<file path="config.mk">
export PLATFORM = asap7
export DESIGN_NAME = if_fetch_unit
export DESIGN_NICKNAME = d
export VERILOG_FILES = /design/src/rtl/if_fetch_unit.sv
export SDC_FILE = /design/constraint.sdc
export NUM_CORES = 1
export LEC_CHECK = 0
export ABC_AREA = 1
export BUFFER_PORTS_ARGS = -buffer_cell BUFx2_ASAP7_75t_R
export CORE_MARGIN = 1
export CORE_UTILIZATION = 40
export CORNER = WC
export DETAILED_ROUTE_END_ITERATION = 8
export MAX_ROUTING_LAYER = M5
export PLACE_DENSITY_LB_ADDON = 0.3
export REMOVE_ABC_BUFFERS = 1
export SLEW_MARGIN = 20
export SYNTH_ARGS = -nofsm -noshare
export SYNTH_HDL_FRONTEND = slang
export SYNTH_SLANG_ARGS = --single-unit
</file>
<file path="constraint.sdc">
# times in ps, capacitances in fF
create_clock -name clk -period 530 [get_ports clk]
set_input_delay 106 -clock clk [delete_from_list [all_inputs] [get_ports clk]]
set_output_delay 106 -clock clk [all_outputs]
set_load 10 [all_outputs]
</file>
<file path="src/rtl/if_fetch_unit.sv">
// Fetch stage: owns the fetch PC, reads instruction memory over a req/ack
// handshake and queues returned words with their PC+4 for the IF/ID register.
module if_fetch_unit #(
    parameter logic [31:0] RESET_PC = 32'h0000_0000,
    parameter int          DEPTH    = 2
) (
    input  logic        clk,
    input  logic        rst_n,
    input  logic        stalld,
    input  logic        pc_src,
    input  logic [31:0] pc_target,
    output logic        imem_req,
    output logic [31:0] imem_addr,
    input  logic        imem_ack,
    input  logic [31:0] imem_rdata,
    output logic [31:0] rd,
    output logic [31:0] pcp4f,
    output logic        fetch_empty,
    output logic [31:0] pcf
);

    localparam int PTR_W = $clog2(DEPTH);
    localparam int CNT_W = PTR_W + 1;
    localparam logic [CNT_W-1:0] DEPTH_C = CNT_W'(DEPTH);
    localparam logic [31:0] RESET_PC_ALIGNED = RESET_PC & 32'hFFFF_FFFC;

    typedef enum logic [1:0] {
        IDLE = 2'd0,
        BUSY = 2'd1,
        DROP = 2'd2
    } state_t;

    state_t            state_reg, state_next;
    logic              req_reg, req_next;
    logic [31:0]       addr_reg, addr_next;
    logic [31:0]       pcf_reg, pcf_next;
    logic [CNT_W-1:0]  count_reg, count_next;
    logic [PTR_W-1:0]  wr_ptr_reg, wr_ptr_next;
    logic [PTR_W-1:0]  rd_ptr_reg, rd_ptr_next;

    logic [31:0]       instr_mem [DEPTH];
    logic [31:0]       pcp4_mem  [DEPTH];

    logic              push, pop, space, head_valid;
    logic [31:0]       target_aligned, addr_plus4, pcf_plus4;

    assign target_aligned = pc_target & 32'hFFFF_FFFC;
    assign addr_plus4     = addr_reg + 32'd4;
    assign pcf_plus4      = pcf_reg + 32'd4;

    // A word returning together with a redirect is never enqueued.
    assign push = (state_reg == BUSY) && imem_ack && !pc_src;
    assign pop  = (count_reg != '0) && !stalld && !pc_src;

    always_comb begin
        count_next  = count_reg;
        wr_ptr_next = wr_ptr_reg;
        rd_ptr_next = rd_ptr_reg;
        if (pc_src) begin
            count_next  = '0;
            wr_ptr_next = '0;
            rd_ptr_next = '0;
        end else begin
            if (push) wr_ptr_next = wr_ptr_reg + PTR_W'(1);
            if (pop)  rd_ptr_next = rd_ptr_reg + PTR_W'(1);
            case ({push, pop})
                2'b10:   count_next = count_reg + CNT_W'(1);
                2'b01:   count_next = count_reg - CNT_W'(1);
                default: count_next = count_reg;
            endcase
        end
    end

    // A new request is only launched if its word is guaranteed a slot.
    assign space = (count_next < DEPTH_C);

    always_ff @(posedge clk or negedge rst_n) begin
        if (!rst_n) begin
            state_reg <= IDLE;
        end else begin
            state_reg <= state_next;
        end
    end

    always_comb begin
        state_next = state_reg;
        case (state_reg)
            IDLE: begin
                if (!pc_src && space) state_next = BUSY;
            end
            BUSY: begin
                if (imem_ack) begin
                    if (pc_src || !space) state_next = IDLE;
                end else if (pc_src) begin
                    state_next = DROP;
                end
            end
            DROP: begin
                if (imem_ack) state_next = IDLE;
            end
            default: state_next = IDLE;
        endcase
    end

    always_comb begin
        req_next  = req_reg;
        addr_next = addr_reg;
        pcf_next  = pcf_reg;
        case (state_reg)
            IDLE: begin
                if (pc_src) begin
                    pcf_next = target_aligned;
                end else if (space) begin
                    addr_next = pcf_reg;
                    req_next  = 1'b1;
                end
            end
            BUSY: begin
                if (imem_ack && !pc_src) begin
                    pcf_next = pcf_plus4;
                    if (space) begin
                        addr_next = pcf_plus4;
                    end else begin
                        req_next = 1'b0;
                    end
                end else if (imem_ack) begin
                    pcf_next = target_aligned;
                    req_next = 1'b0;
                end else if (pc_src) begin
                    // Keep the old request on the bus until memory answers it.
                    pcf_next = target_aligned;
                end
            end
            DROP: begin
                if (pc_src)   pcf_next = target_aligned;
                if (imem_ack) req_next = 1'b0;
            end
            default: req_next = 1'b0;
        endcase
    end

    always_ff @(posedge clk or negedge rst_n) begin
        if (!rst_n) begin
            req_reg    <= 1'b0;
            addr_reg   <= 32'h0000_0000;
            pcf_reg    <= RESET_PC_ALIGNED;
            count_reg  <= '0;
            wr_ptr_reg <= '0;
            rd_ptr_reg <= '0;
        end else begin
            req_reg    <= req_next;
            addr_reg   <= addr_next;
            pcf_reg    <= pcf_next;
            count_reg  <= count_next;
            wr_ptr_reg <= wr_ptr_next;
            rd_ptr_reg <= rd_ptr_next;
        end
    end

    // Queue storage carries no reset; validity comes from count alone.
    always_ff @(posedge clk) begin
        if (push) begin
            instr_mem[wr_ptr_reg] <= imem_rdata;
            pcp4_mem[wr_ptr_reg]  <= addr_plus4;
        end
    end

    assign head_valid  = (count_reg != '0) && !pc_src;
    assign rd          = head_valid ? instr_mem[rd_ptr_reg] : 32'h0000_0000;
    assign pcp4f       = head_valid ? pcp4_mem[rd_ptr_reg]  : 32'h0000_0000;
    assign fetch_empty = (count_reg == '0);
    assign imem_req    = req_reg;
    assign imem_addr   = addr_reg;
    assign pcf         = pcf_reg;

endmodule

</file>
==> results of run 1 <==
kinds of logic (layout without fill, tap and decap cells):
| group | count (synthesis) | count (layout) | share of synthesized area (%) |
|---|---|---|---|
| xor gates and xnor gates | 28 | 28 | 2.61 |
| AOI/OAI and AO/OA | 366 | 366 | 23.0 |
| DFF | 199 | 199 | 37.4 |
| buffers and inverters | 276 | 555 | 8.64 |
| and+or+nand+nor | 535 | 535 | 28.3 |
| other | 1 | 71 | 0.0254 |
final timing paths:
path	depth (start not counted)	endpoint	slack, ps
max in group asynchronous	3	pcf[25]$_DFFE_PN0P_	359
setup / recovery	6	rd[27]	-25
min in group clk	3	pcf[27]$_DFFE_PN0P_	17
setup reg to reg	12	imem_addr[5]$_DFFE_PN0P_	22
hold / removal	2	pcf[3]$_DFFE_PN0P_	16
hold reg to reg	1	pcf[0]$_DFFE_PN0P_	88
worst reg2reg max path, stage delays in order (launching register included):
cell         delay (ps)
DFFASRHQNx1         101
AOI21x1              32
BUFx3                39
BUFx2                35
NAND2x2              33
AOI21x1              26
INVx1                20
NAND2x1              19
AOI21x1              31
NAND2x2              33
BUFx6f               48
NAND2x1              26
OA21x2               35
metal layers:
metal | global-route usage, % | wire (um)
M2 | 21.7 | 1590
M3 | 18.6 | 1850
M4 | 3.10 | 319
M5 | 2.50 | 119
M6 | - | 0
M7 | - | 0
cell type report:
| type | count | area (um^2) | share of cell area [%] |
|---|---|---|---|
| Clock inverter | 8 | 0.714 | 0.338 |
| Tie cell | 71 | 3.11 | 1.47 |
| Multi-Input combinational cell | 929 | 93.4 | 44.2 |
| Inverter | 194 | 8.73 | 4.13 |
| Clock buffer | 24 | 4.55 | 2.15 |
| Tap cell | 152 | 4.43 | 2.10 |
| Timing Repair Buffer | 329 | 32.3 | 15.3 |
| Sequential cell | 199 | 64.2 | 30.4 |
cells in the mapped netlist, types with 5 or more instances:
cell type,number,area (um^2)
AOI22x1,11,1.60
AO21x1,145,12.7
DFFHQNx1,128,37.3
NAND3x1,19,3.05
BUFx2,74,5.39
AO221x1,7,1.02
INVx2,5,0.292
AOI221x1,9,1.84
AO32x1,6,0.700
XOR2x2,28,4.49
AND2x2,62,5.42
NOR2x1,272,23.8
AOI21x1,68,7.93
OA21x2,24,2.45
INVx1,189,8.27
AND3x1,28,2.45
DFFASRHQNx1,71,26.9
OAI21x1,91,10.6
NAND2x1,135,11.8
layout by cell type, fill, tap and decap left out, drive strengths merged, types with 4 or more instances in the layout:
cell type	instances
AND2	62
AND3	28
AO21	145
AO221	7
AO32	6
AOI21	68
AOI22	11
AOI221	9
BUF	353
DFFASRHQN	71
DFFHQN	128
INV	202
NAND2	139
NAND3	19
NOR2	273
OA21	24
OAI21	91
OR3	4
TIEHI	71
XOR2	28
through the flow:
stage	utilization, %	total power, mW	hold WS (ps)
after floorplan	-	1.94	77.8
after global placement	45.7	2.12	87.8
after detailed placement	45.7	2.13	87.5
after CTS	49.3	2.48	0.545
after global routing	49.8	2.59	0.426
final	49.8	2.49	16.0
timing repair:
action / 4_1_cts / 5_1_grt
hold endpoints to repair: 110 / 5
setup endpoints to repair: 64 / 97
gates resized for setup: 193 / 62
hold buffers: 43 / 5
setup buffers: 5 / 0
pin swaps: 6 / 4
cloned: 4 / 1
power groups by stage:
stage | combinational [mW] | sequential (mW) | clock (mW)
floorplan | 1.16 | 0.783 | 0
global placement | 1.35 | 0.763 | 0
detailed placement | 1.36 | 0.765 | 0
CTS | 1.45 | 0.752 | 0.281
global route | 1.53 | 0.763 | 0.293
finish | 1.46 | 0.752 | 0.274
==> results.py, run 1 <==
metrics = {
    "sta": {
        "max_freq_ghz": 1.80,
        "skew_ps": 7.89,
        "report.final.slew_viol_count": 0,
        "rsz0062_at_grt": "yes",
        "hold_viol": 0,
        "period_share_pct": 105,
        "worstMarginPinSlew_ps": 216,
        "min_period_ps": 555,
        "setup_ws_ps": -25.1,
        "relSlewSlack_pct": 32.5,
        "setup_violations": 64,
        "tns_ps": -1191,
    },
    "layout": {
        "areaGrowthSynthToFinish_pct": 23.0,
        "diodes": 0,
        "reg_top3": "instr_mem: 64 flops, pcp4_mem: 64 flops",
        "final_area_um2": 212,
        "nets": 1810,
        "nFillCells": 2211,
        "drive_gt1_share_pct": 29.1,
        "instances_no_fill": 1906,
    },
    "place": {
        "pre_cts_slack_ps": 2.79,
        "port_buffers": 196,
        "dpl.hpwl_um": 2890,
        "place_area_um2": 194,
        "place_congestion": 0.587,
        "dp.cells": 1816,
    },
    "cts": {
        "cts-htree-levels": 4,
        "clock_latency_ps": 135,
        "clkTransAtPathRegs_ps": 26,
        "cts-root-buf": "BUFx4",
        "max-clock-path-buffers": 2,
        "tritoncts": "built",
        "numCtsBuffers": 17,
        "cts_sinks": 199,
    },
    "drt": {
        "via_per_inst": 6.47,
        "drc_errors": 0,
        "wl_per_cell_um": 2.03,
        "ant_nets": 0,
        "drt_first_pass_iters": 4,
        "routed_wl_um": 3880,
        "vias": 12340,
        "drt-initial-drc-count": 262,
    },
    "setup_path": {
        "r2r-start": "count_reg[0]$_DFFE_PN0P_",
        "cpLargestDelayFamily": "buffers and inverters",
        "critPathKind": "flip-flop to output port",
        "slowest_delay_ps": 107,
        "cp_max_fo": 9,
        "end_kind": "output port",
        "worstPathCellList": "AOI21x1, BUFx10, BUFx12f, OAI21x1, INVx1, BUFx6f",
        "critical_path_required_ps": 424,
        "crit_start": "count_reg[0]$_DFFE_PN0P_",
        "path_buf_inv": 4,
        "arrival_ps": 449,
        "cp-start-kind": "flip-flop",
        "crit_slowest_cell": "DFFASRHQNx1",
    },
    "yosys": {
        "ys_ff_latch": 199,
        "synth_ff_type": "DFFHQNx1",
        "yosys_warnings": 1,
        "synth_cell_types": 33,
        "syn_area_um2": 172,
        "async_reset_ff_share_pct": 35.7,
        "synth_seq_area_share_pct": 37.4,
        "syn_inst": 1405,
        "postSynthAreaPerCell_um2": 0.122,
    },
    "grt": {
        "overflow": 0,
        "first_global_vias": 11717,
        "grt_max_degree": 48,
        "grt_pass1_wl_um": 6090,
        "track_usage_pct": 12.2,
    },
    "hold_path": {
        "hp-class": "input port to async pin",
    },
    "power_and_ir_drop": {
        "swShare_pct": 46.1,
        "p_int_mw": 1.34,
        "ir_drop_v": 0.00377,
        "power_frac_seq_pct": 30.2,
        "leakagePower_nw": 2590,
        "power.density_mw_per_mm2": 11800,
        "p_switching_mw": 1.15,
        "pwr-share-comb_pct": 58.8,
        "clockPowerShare_pct": 11.0,
    },
    "run_status": {
        "violations": "setup timing",
        "outcome": "finished, violations left",
    },
    "job": {
        "max-cap-violations": 0,
    },
    "die": {
        "start_util_pct": 40.5,
        "num_rows": 76,
        "io_pins": 199,
        "die_width_um": 22.7,
        "die_area_um2": 517,
        "die_y_um": 22.7,
        "core_area_um2": 424,
    },
}
Power figures use the tool's default switching activity.
==> inputs of run 2 (changes only) <==
PLACE_DENSITY_LB_ADDON = not set   (was 0.3)
==> results.py, run 2 (same netlist as run 1, synthesis figures left out) <==
metrics = {
    "grt": {
        "overflow": 0,
        "m3_usage_pct": 18.1,
        "grt_pass1_wl_um": 6020,
        "grt_util_m2_pct": 22.3,
        "first_global_vias": 11572,
        "track_usage_pct": 12.1,
        "use_m4_pct": 3.16,
        "top_usage_layer": "M2",
        "grt_max_degree": 47,
    },
    "sta": {
        "skew_ps": 9.12,
        "tns_ps": -1753,
        "worstMarginPinSlew_ps": 233,
        "min_period_ps": 566,
        "setup_violations": 64,
        "setup_ws_ps": -36.1,
        "hold_viol": 0,
        "report.final.slew_viol_count": 0,
        "rsz0062_at_grt": "yes",
        "period_share_pct": 107,
        "relSlewSlack_pct": 27.2,
        "max_freq_ghz": 1.77,
    },
    "layout": {
        "nFillCells": 2349,
        "layout_commonest_cell": "NOR2x1",
        "reg_top3": "instr_mem: 64 flops, pcp4_mem: 64 flops",
        "diodes": 0,
        "nets": 1815,
        "instances_no_fill": 1911,
        "areaGrowthSynthToFinish_pct": 23.1,
        "drive_gt1_share_pct": 28.5,
        "final_cell_mix": "NOR2x1, BUFx2, INVx1",
        "post-route-util_pct": 49.9,
    },
    "drt": {
        "drt-initial-drc-count": 189,
        "drt_first_pass_iters": 4,
        "drc_errors": 0,
        "vias": 12527,
        "wirelength_m2_um": 1650,
        "m4WireLength_um": 308,
        "dr_wl_m3_um": 1840,
        "ant_nets": 0,
        "routed_wl_um": 3900,
        "via_per_inst": 6.56,
        "wl_per_cell_um": 2.04,
    },
    "die": {
        "die_area_um2": 517,
        "core_area_um2": 424,
        "die_y_um": 22.7,
        "start_util_pct": 40.5,
        "die_width_um": 22.7,
        "io_pins": 199,
        "num_rows": 76,
    },
    "setup_path": {
        "worstPathCellList": "AOI21x1, BUFx4, BUFx6f, OAI21x1, INVx1, BUFx4f",
        "r2r_setup_slack_ps": 22,
        "crit_slowest_cell": "DFFASRHQNx1",
        "critPathKind": "flip-flop to output port",
        "slowest_delay_ps": 104,
        "r2r-start": "state_reg[1]$_DFFE_PN0P_",
        "end_kind": "output port",
        "critical_path_required_ps": 424,
        "reg2reg_depth": 7,
        "arrival_ps": 460,
        "cp-start-kind": "flip-flop",
        "cp_max_fo": 6,
        "worst_r2r_endpoint": "pcf[20]$_DFFE_PN0P_",
        "path_buf_inv": 4,
        "worstSetupPathDepth": 6,
        "cpLargestDelayFamily": "buffers and inverters",
    },
    "cts": {
        "cts_sinks": 199,
        "tritoncts": "built",
        "cts-htree-levels": 4,
        "numCtsBuffers": 17,
        "clock_latency_ps": 135,
        "cts-root-buf": "BUFx4",
        "max-clock-path-buffers": 2,
        "clkTransAtPathRegs_ps": 28,
    },
    "power_and_ir_drop": {
        "leakagePower_nw": 2550,
        "clockPowerShare_pct": 12.2,
        "power_frac_seq_pct": 30.1,
        "ir_drop_v": 0.00378,
        "p_switching_mw": 1.14,
        "pwr-share-comb_pct": 57.8,
        "swShare_pct": 45.8,
        "power_mw": 2.50,
        "p_int_mw": 1.35,
        "power.density_mw_per_mm2": 11800,
    },
    "place": {
        "pre_cts_slack_ps": 8.72,
        "place_congestion": 0.580,
        "dpl.hpwl_um": 2910,
        "port_buffers": 196,
        "dp.cells": 1819,
    },
    "job": {
        "max-cap-violations": 0,
    },
    "run_status": {
        "outcome": "finished, violations left",
        "violations": "setup timing",
    },
    "hold_path": {
        "hold_start": "pc_target[27]",
        "min_to": "pcf[27]$_DFFE_PN0P_",
        "hp-class": "input port to flip-flop",
        "hold_depth": 3,
    },
}
[run 2: how the worst max path moves through the flow]
stage / start / endpoint
2_1_floorplan: state_reg[1]$_DFFE_PN0P_ / pcp4_mem[1][11]$_DFFE_PP_
3_3_place_gp: pc_src / pcp4f[13]
3_5_place_dp: pc_src / pcp4f[12]
4_1_cts: rd_ptr_reg$_DFFE_PN0P_ / pcp4f[2]
5_1_grt: rd_ptr_reg$_DFFE_PN0P_ / pcp4f[22]
6_report: count_reg[0]$_DFFE_PN0P_ / rd[16]
[run 2: metal layers]
layer / part of all wire [%] / up-vias
M2: 42 / 6811
M6: 0 / 0
M4: 7.9 / 109
M5: 2.6 / 0
M3: 47 / 558
M7: 0 / -
M1: - / 5049
[run 2: area by class of cell]
type	instances	area [um^2]	area share, %
clock buffers	23	5.07	2.40
clock inverters	9	1.50	0.709
inverters	194	8.63	4.08
multi-input cells	929	92.9	43.9
flip-flops and latches	199	64.2	30.3
well taps	152	4.43	2.09
tie cells	71	3.11	1.47
repair buffers	334	31.8	15.0
[run 2: power groups by stage]
stage / Sequential [mW] / Clock (mW) / Combinational [mW]
6_report: 0.751 / 0.304 / 1.44
5_1_grt: 0.761 / 0.322 / 1.51
3_3_place_gp: 0.763 / 0 / 1.36
2_1_floorplan: 0.783 / 0 / 1.16
4_1_cts: 0.751 / 0.310 / 1.43
3_5_place_dp: 0.764 / 0 / 1.37
[run 2: metrics by stage]
step / area, um^2 / hold slack (ps)
after floorplan: 169 / 77.8
after global placement: 195 / 89.0
after detailed placement: 195 / 89.6
after CTS: 209 / 0.100
after global routing: 212 / 0.0708
final: 212 / 12.2
[run 2: repair_timing]
item                       in CTS  in global routing
hold endpoints to repair      105                  2
setup endpoints to repair      64                 67
resized for setup             164                 48
hold buffers                   45                  2
setup buffers                   5                  4
cloned                          3                  1
[run 2: worst reg2reg max path: stages, from the launching register on]
cell and delay, ps:
DFFASRHQNx1 105, INVx1 39, NOR2x1 34, BUFx3 81, NAND2x1 46, AND2x2 75, AO221x1 62, OA21x2 36
==> inputs of run 3 (changes only) <==
PLACE_DENSITY_LB_ADDON = 0.2   (was not set)
==> results.py, run 3 (same netlist as run 1, synthesis figures left out) <==
metrics = {
    "run_status": {
        "outcome": "finished, violations left",
        "violations": "setup timing",
    },
    "cts": {
        "cts-htree-levels": 4,
        "max-clock-path-buffers": 2,
        "clkTransAtPathRegs_ps": 27,
        "cts_sinks": 199,
        "clock_latency_ps": 135,
        "tritoncts": "built",
        "cts-root-buf": "BUFx4",
        "numCtsBuffers": 17,
    },
    "sta": {
        "period_share_pct": 106,
        "min_period_ps": 562,
        "setup_violations": 64,
        "tns_ps": -1441,
        "report.final.slew_viol_count": 0,
        "rsz0062_at_grt": "yes",
        "whs_ps": 10.8,
        "skew_ps": 8.56,
        "worstMarginPinSlew_ps": 215,
        "max_freq_ghz": 1.78,
        "hold_viol": 0,
        "relSlewSlack_pct": 32.7,
        "setup_ws_ps": -32.1,
    },
    "die": {
        "die_area_um2": 517,
        "start_util_pct": 40.5,
        "core_area_um2": 424,
        "io_pins": 199,
        "die_y_um": 22.7,
        "num_rows": 76,
        "die_width_um": 22.7,
    },
    "grt": {
        "overflow": 0,
        "track_usage_pct": 12.1,
        "grt_max_degree": 40,
        "first_global_vias": 11695,
        "grt_pass1_wl_um": 6010,
    },
    "setup_path": {
        "cp-start-kind": "flip-flop",
        "worstSetupPathDepth": 7,
        "crit_slowest_cell": "DFFASRHQNx1",
        "path_buf_inv": 4,
        "critPathKind": "flip-flop to output port",
        "r2r_setup_slack_ps": 24,
        "cp_max_fo": 9,
        "slowest_delay_ps": 89,
        "arrival_ps": 456,
        "end_kind": "output port",
        "cpLargestDelayFamily": "buffers and inverters",
        "reg2reg_depth": 7,
        "critical_path_required_ps": 424,
        "worstPathCellList": "BUFx6f, BUFx2, NOR2x1, AO21x1, NAND2x1, INVx1, BUFx3",
    },
    "place": {
        "place_congestion": 0.587,
        "dpl.hpwl_um": 2910,
        "dp.cells": 1820,
        "port_buffers": 196,
    },
    "layout": {
        "nets": 1809,
        "diodes": 0,
        "areaGrowthSynthToFinish_pct": 22.2,
        "post-route-util_pct": 49.5,
        "final_cell_mix": "NOR2x1, BUFx2, INVx1",
        "reg_top3": "instr_mem: 64 flops, pcp4_mem: 64 flops",
        "layout_commonest_cell": "NOR2x1",
        "drive_gt1_share_pct": 28.2,
        "instances_no_fill": 1905,
    },
    "drt": {
        "vias": 12305,
        "dr_wl_m3_um": 1800,
        "drt-initial-drc-count": 210,
        "m4WireLength_um": 294,
        "via_per_inst": 6.46,
        "drc_errors": 0,
        "wirelength_m2_um": 1640,
        "ant_nets": 0,
        "drt_first_pass_iters": 3,
        "wl_per_cell_um": 2.01,
        "routed_wl_um": 3830,
    },
    "power_and_ir_drop": {
        "power.density_mw_per_mm2": 11900,
        "leakagePower_nw": 2520,
        "ir_drop_v": 0.00425,
    },
    "hold_path": {
        "hp-class": "input port to async pin",
    },
    "job": {
        "max-cap-violations": 0,
    },
}
-- run 3: cell types whose count changed in the layout (fill, tap and decap cells not counted), sizes merged --
cell / before / now
BUF: 357 / 355
CKINVDC: 3 / 0
INV: 200 / 199
-- run 3: path summary, 6_finish.rpt --
kind,from,endpoint
max,rd_ptr_reg$_DFFE_PN0P_,pcp4f[12]
min,rst_n,pcf[4]$_DFFE_PN0P_
max reg2reg,state_reg[1]$_DFFE_PN0P_,pcf[20]$_DFFE_PN0P_
min reg2reg,pcf[1]$_DFFE_PN0P_,pcf[1]$_DFFE_PN0P_
max in group asynchronous,rst_n,pcf[7]$_DFFE_PN0P_
min in group clk,pc_target[27],pcf[27]$_DFFE_PN0P_
-- run 3: cell type report --
type,count,area [um^2]
Tap cell,152,4.43
Timing Repair Buffer,328,30.4
Clock buffer,27,5.93
Inverter,194,8.60
Tie cell,71,3.11
Clock inverter,5,0.481
Sequential cell,199,64.2
Fill cell,2285,214
Multi-Input combinational cell,929,92.9
-- run 3: stage by stage --
step                      setup WS [ps]  power [mW]  cell area, um^2
after floorplan                    -998        1.94              169
after global placement             9.33        2.12              195
after detailed placement           5.99        2.13              195
after CTS                         -45.8        2.51              210
after global routing              -62.8        2.59              210
final                             -32.1        2.49              210
-- run 3: repair_timing --
item | 4_1_cts | 5_1_grt
setup buffers | 3 | 0
hold endpoints to repair | 93 | 0
cloned | 2 | 0
setup endpoints to repair | 64 | 66
hold buffers | 48 | 0
resized for setup | 186 | 11
-- run 3: power by group --
part           switching, mW  internal (mW)  total [mW]
registers              0.125          0.626       0.751
clock network          0.131          0.190       0.321
logic                  0.878          0.542        1.42
-- run 3: per-layer routing --
layer / share of wire [%] / up-vias / global-route usage (%)
M1: - / 5037 / -
M2: 43 / 6626 / 21.9
M3: 47 / 533 / 18.3
M4: 7.7 / 109 / 3.46
M5: 2.6 / 0 / 2.03
M6: 0 / 0 / -
M7: 0 / - / -
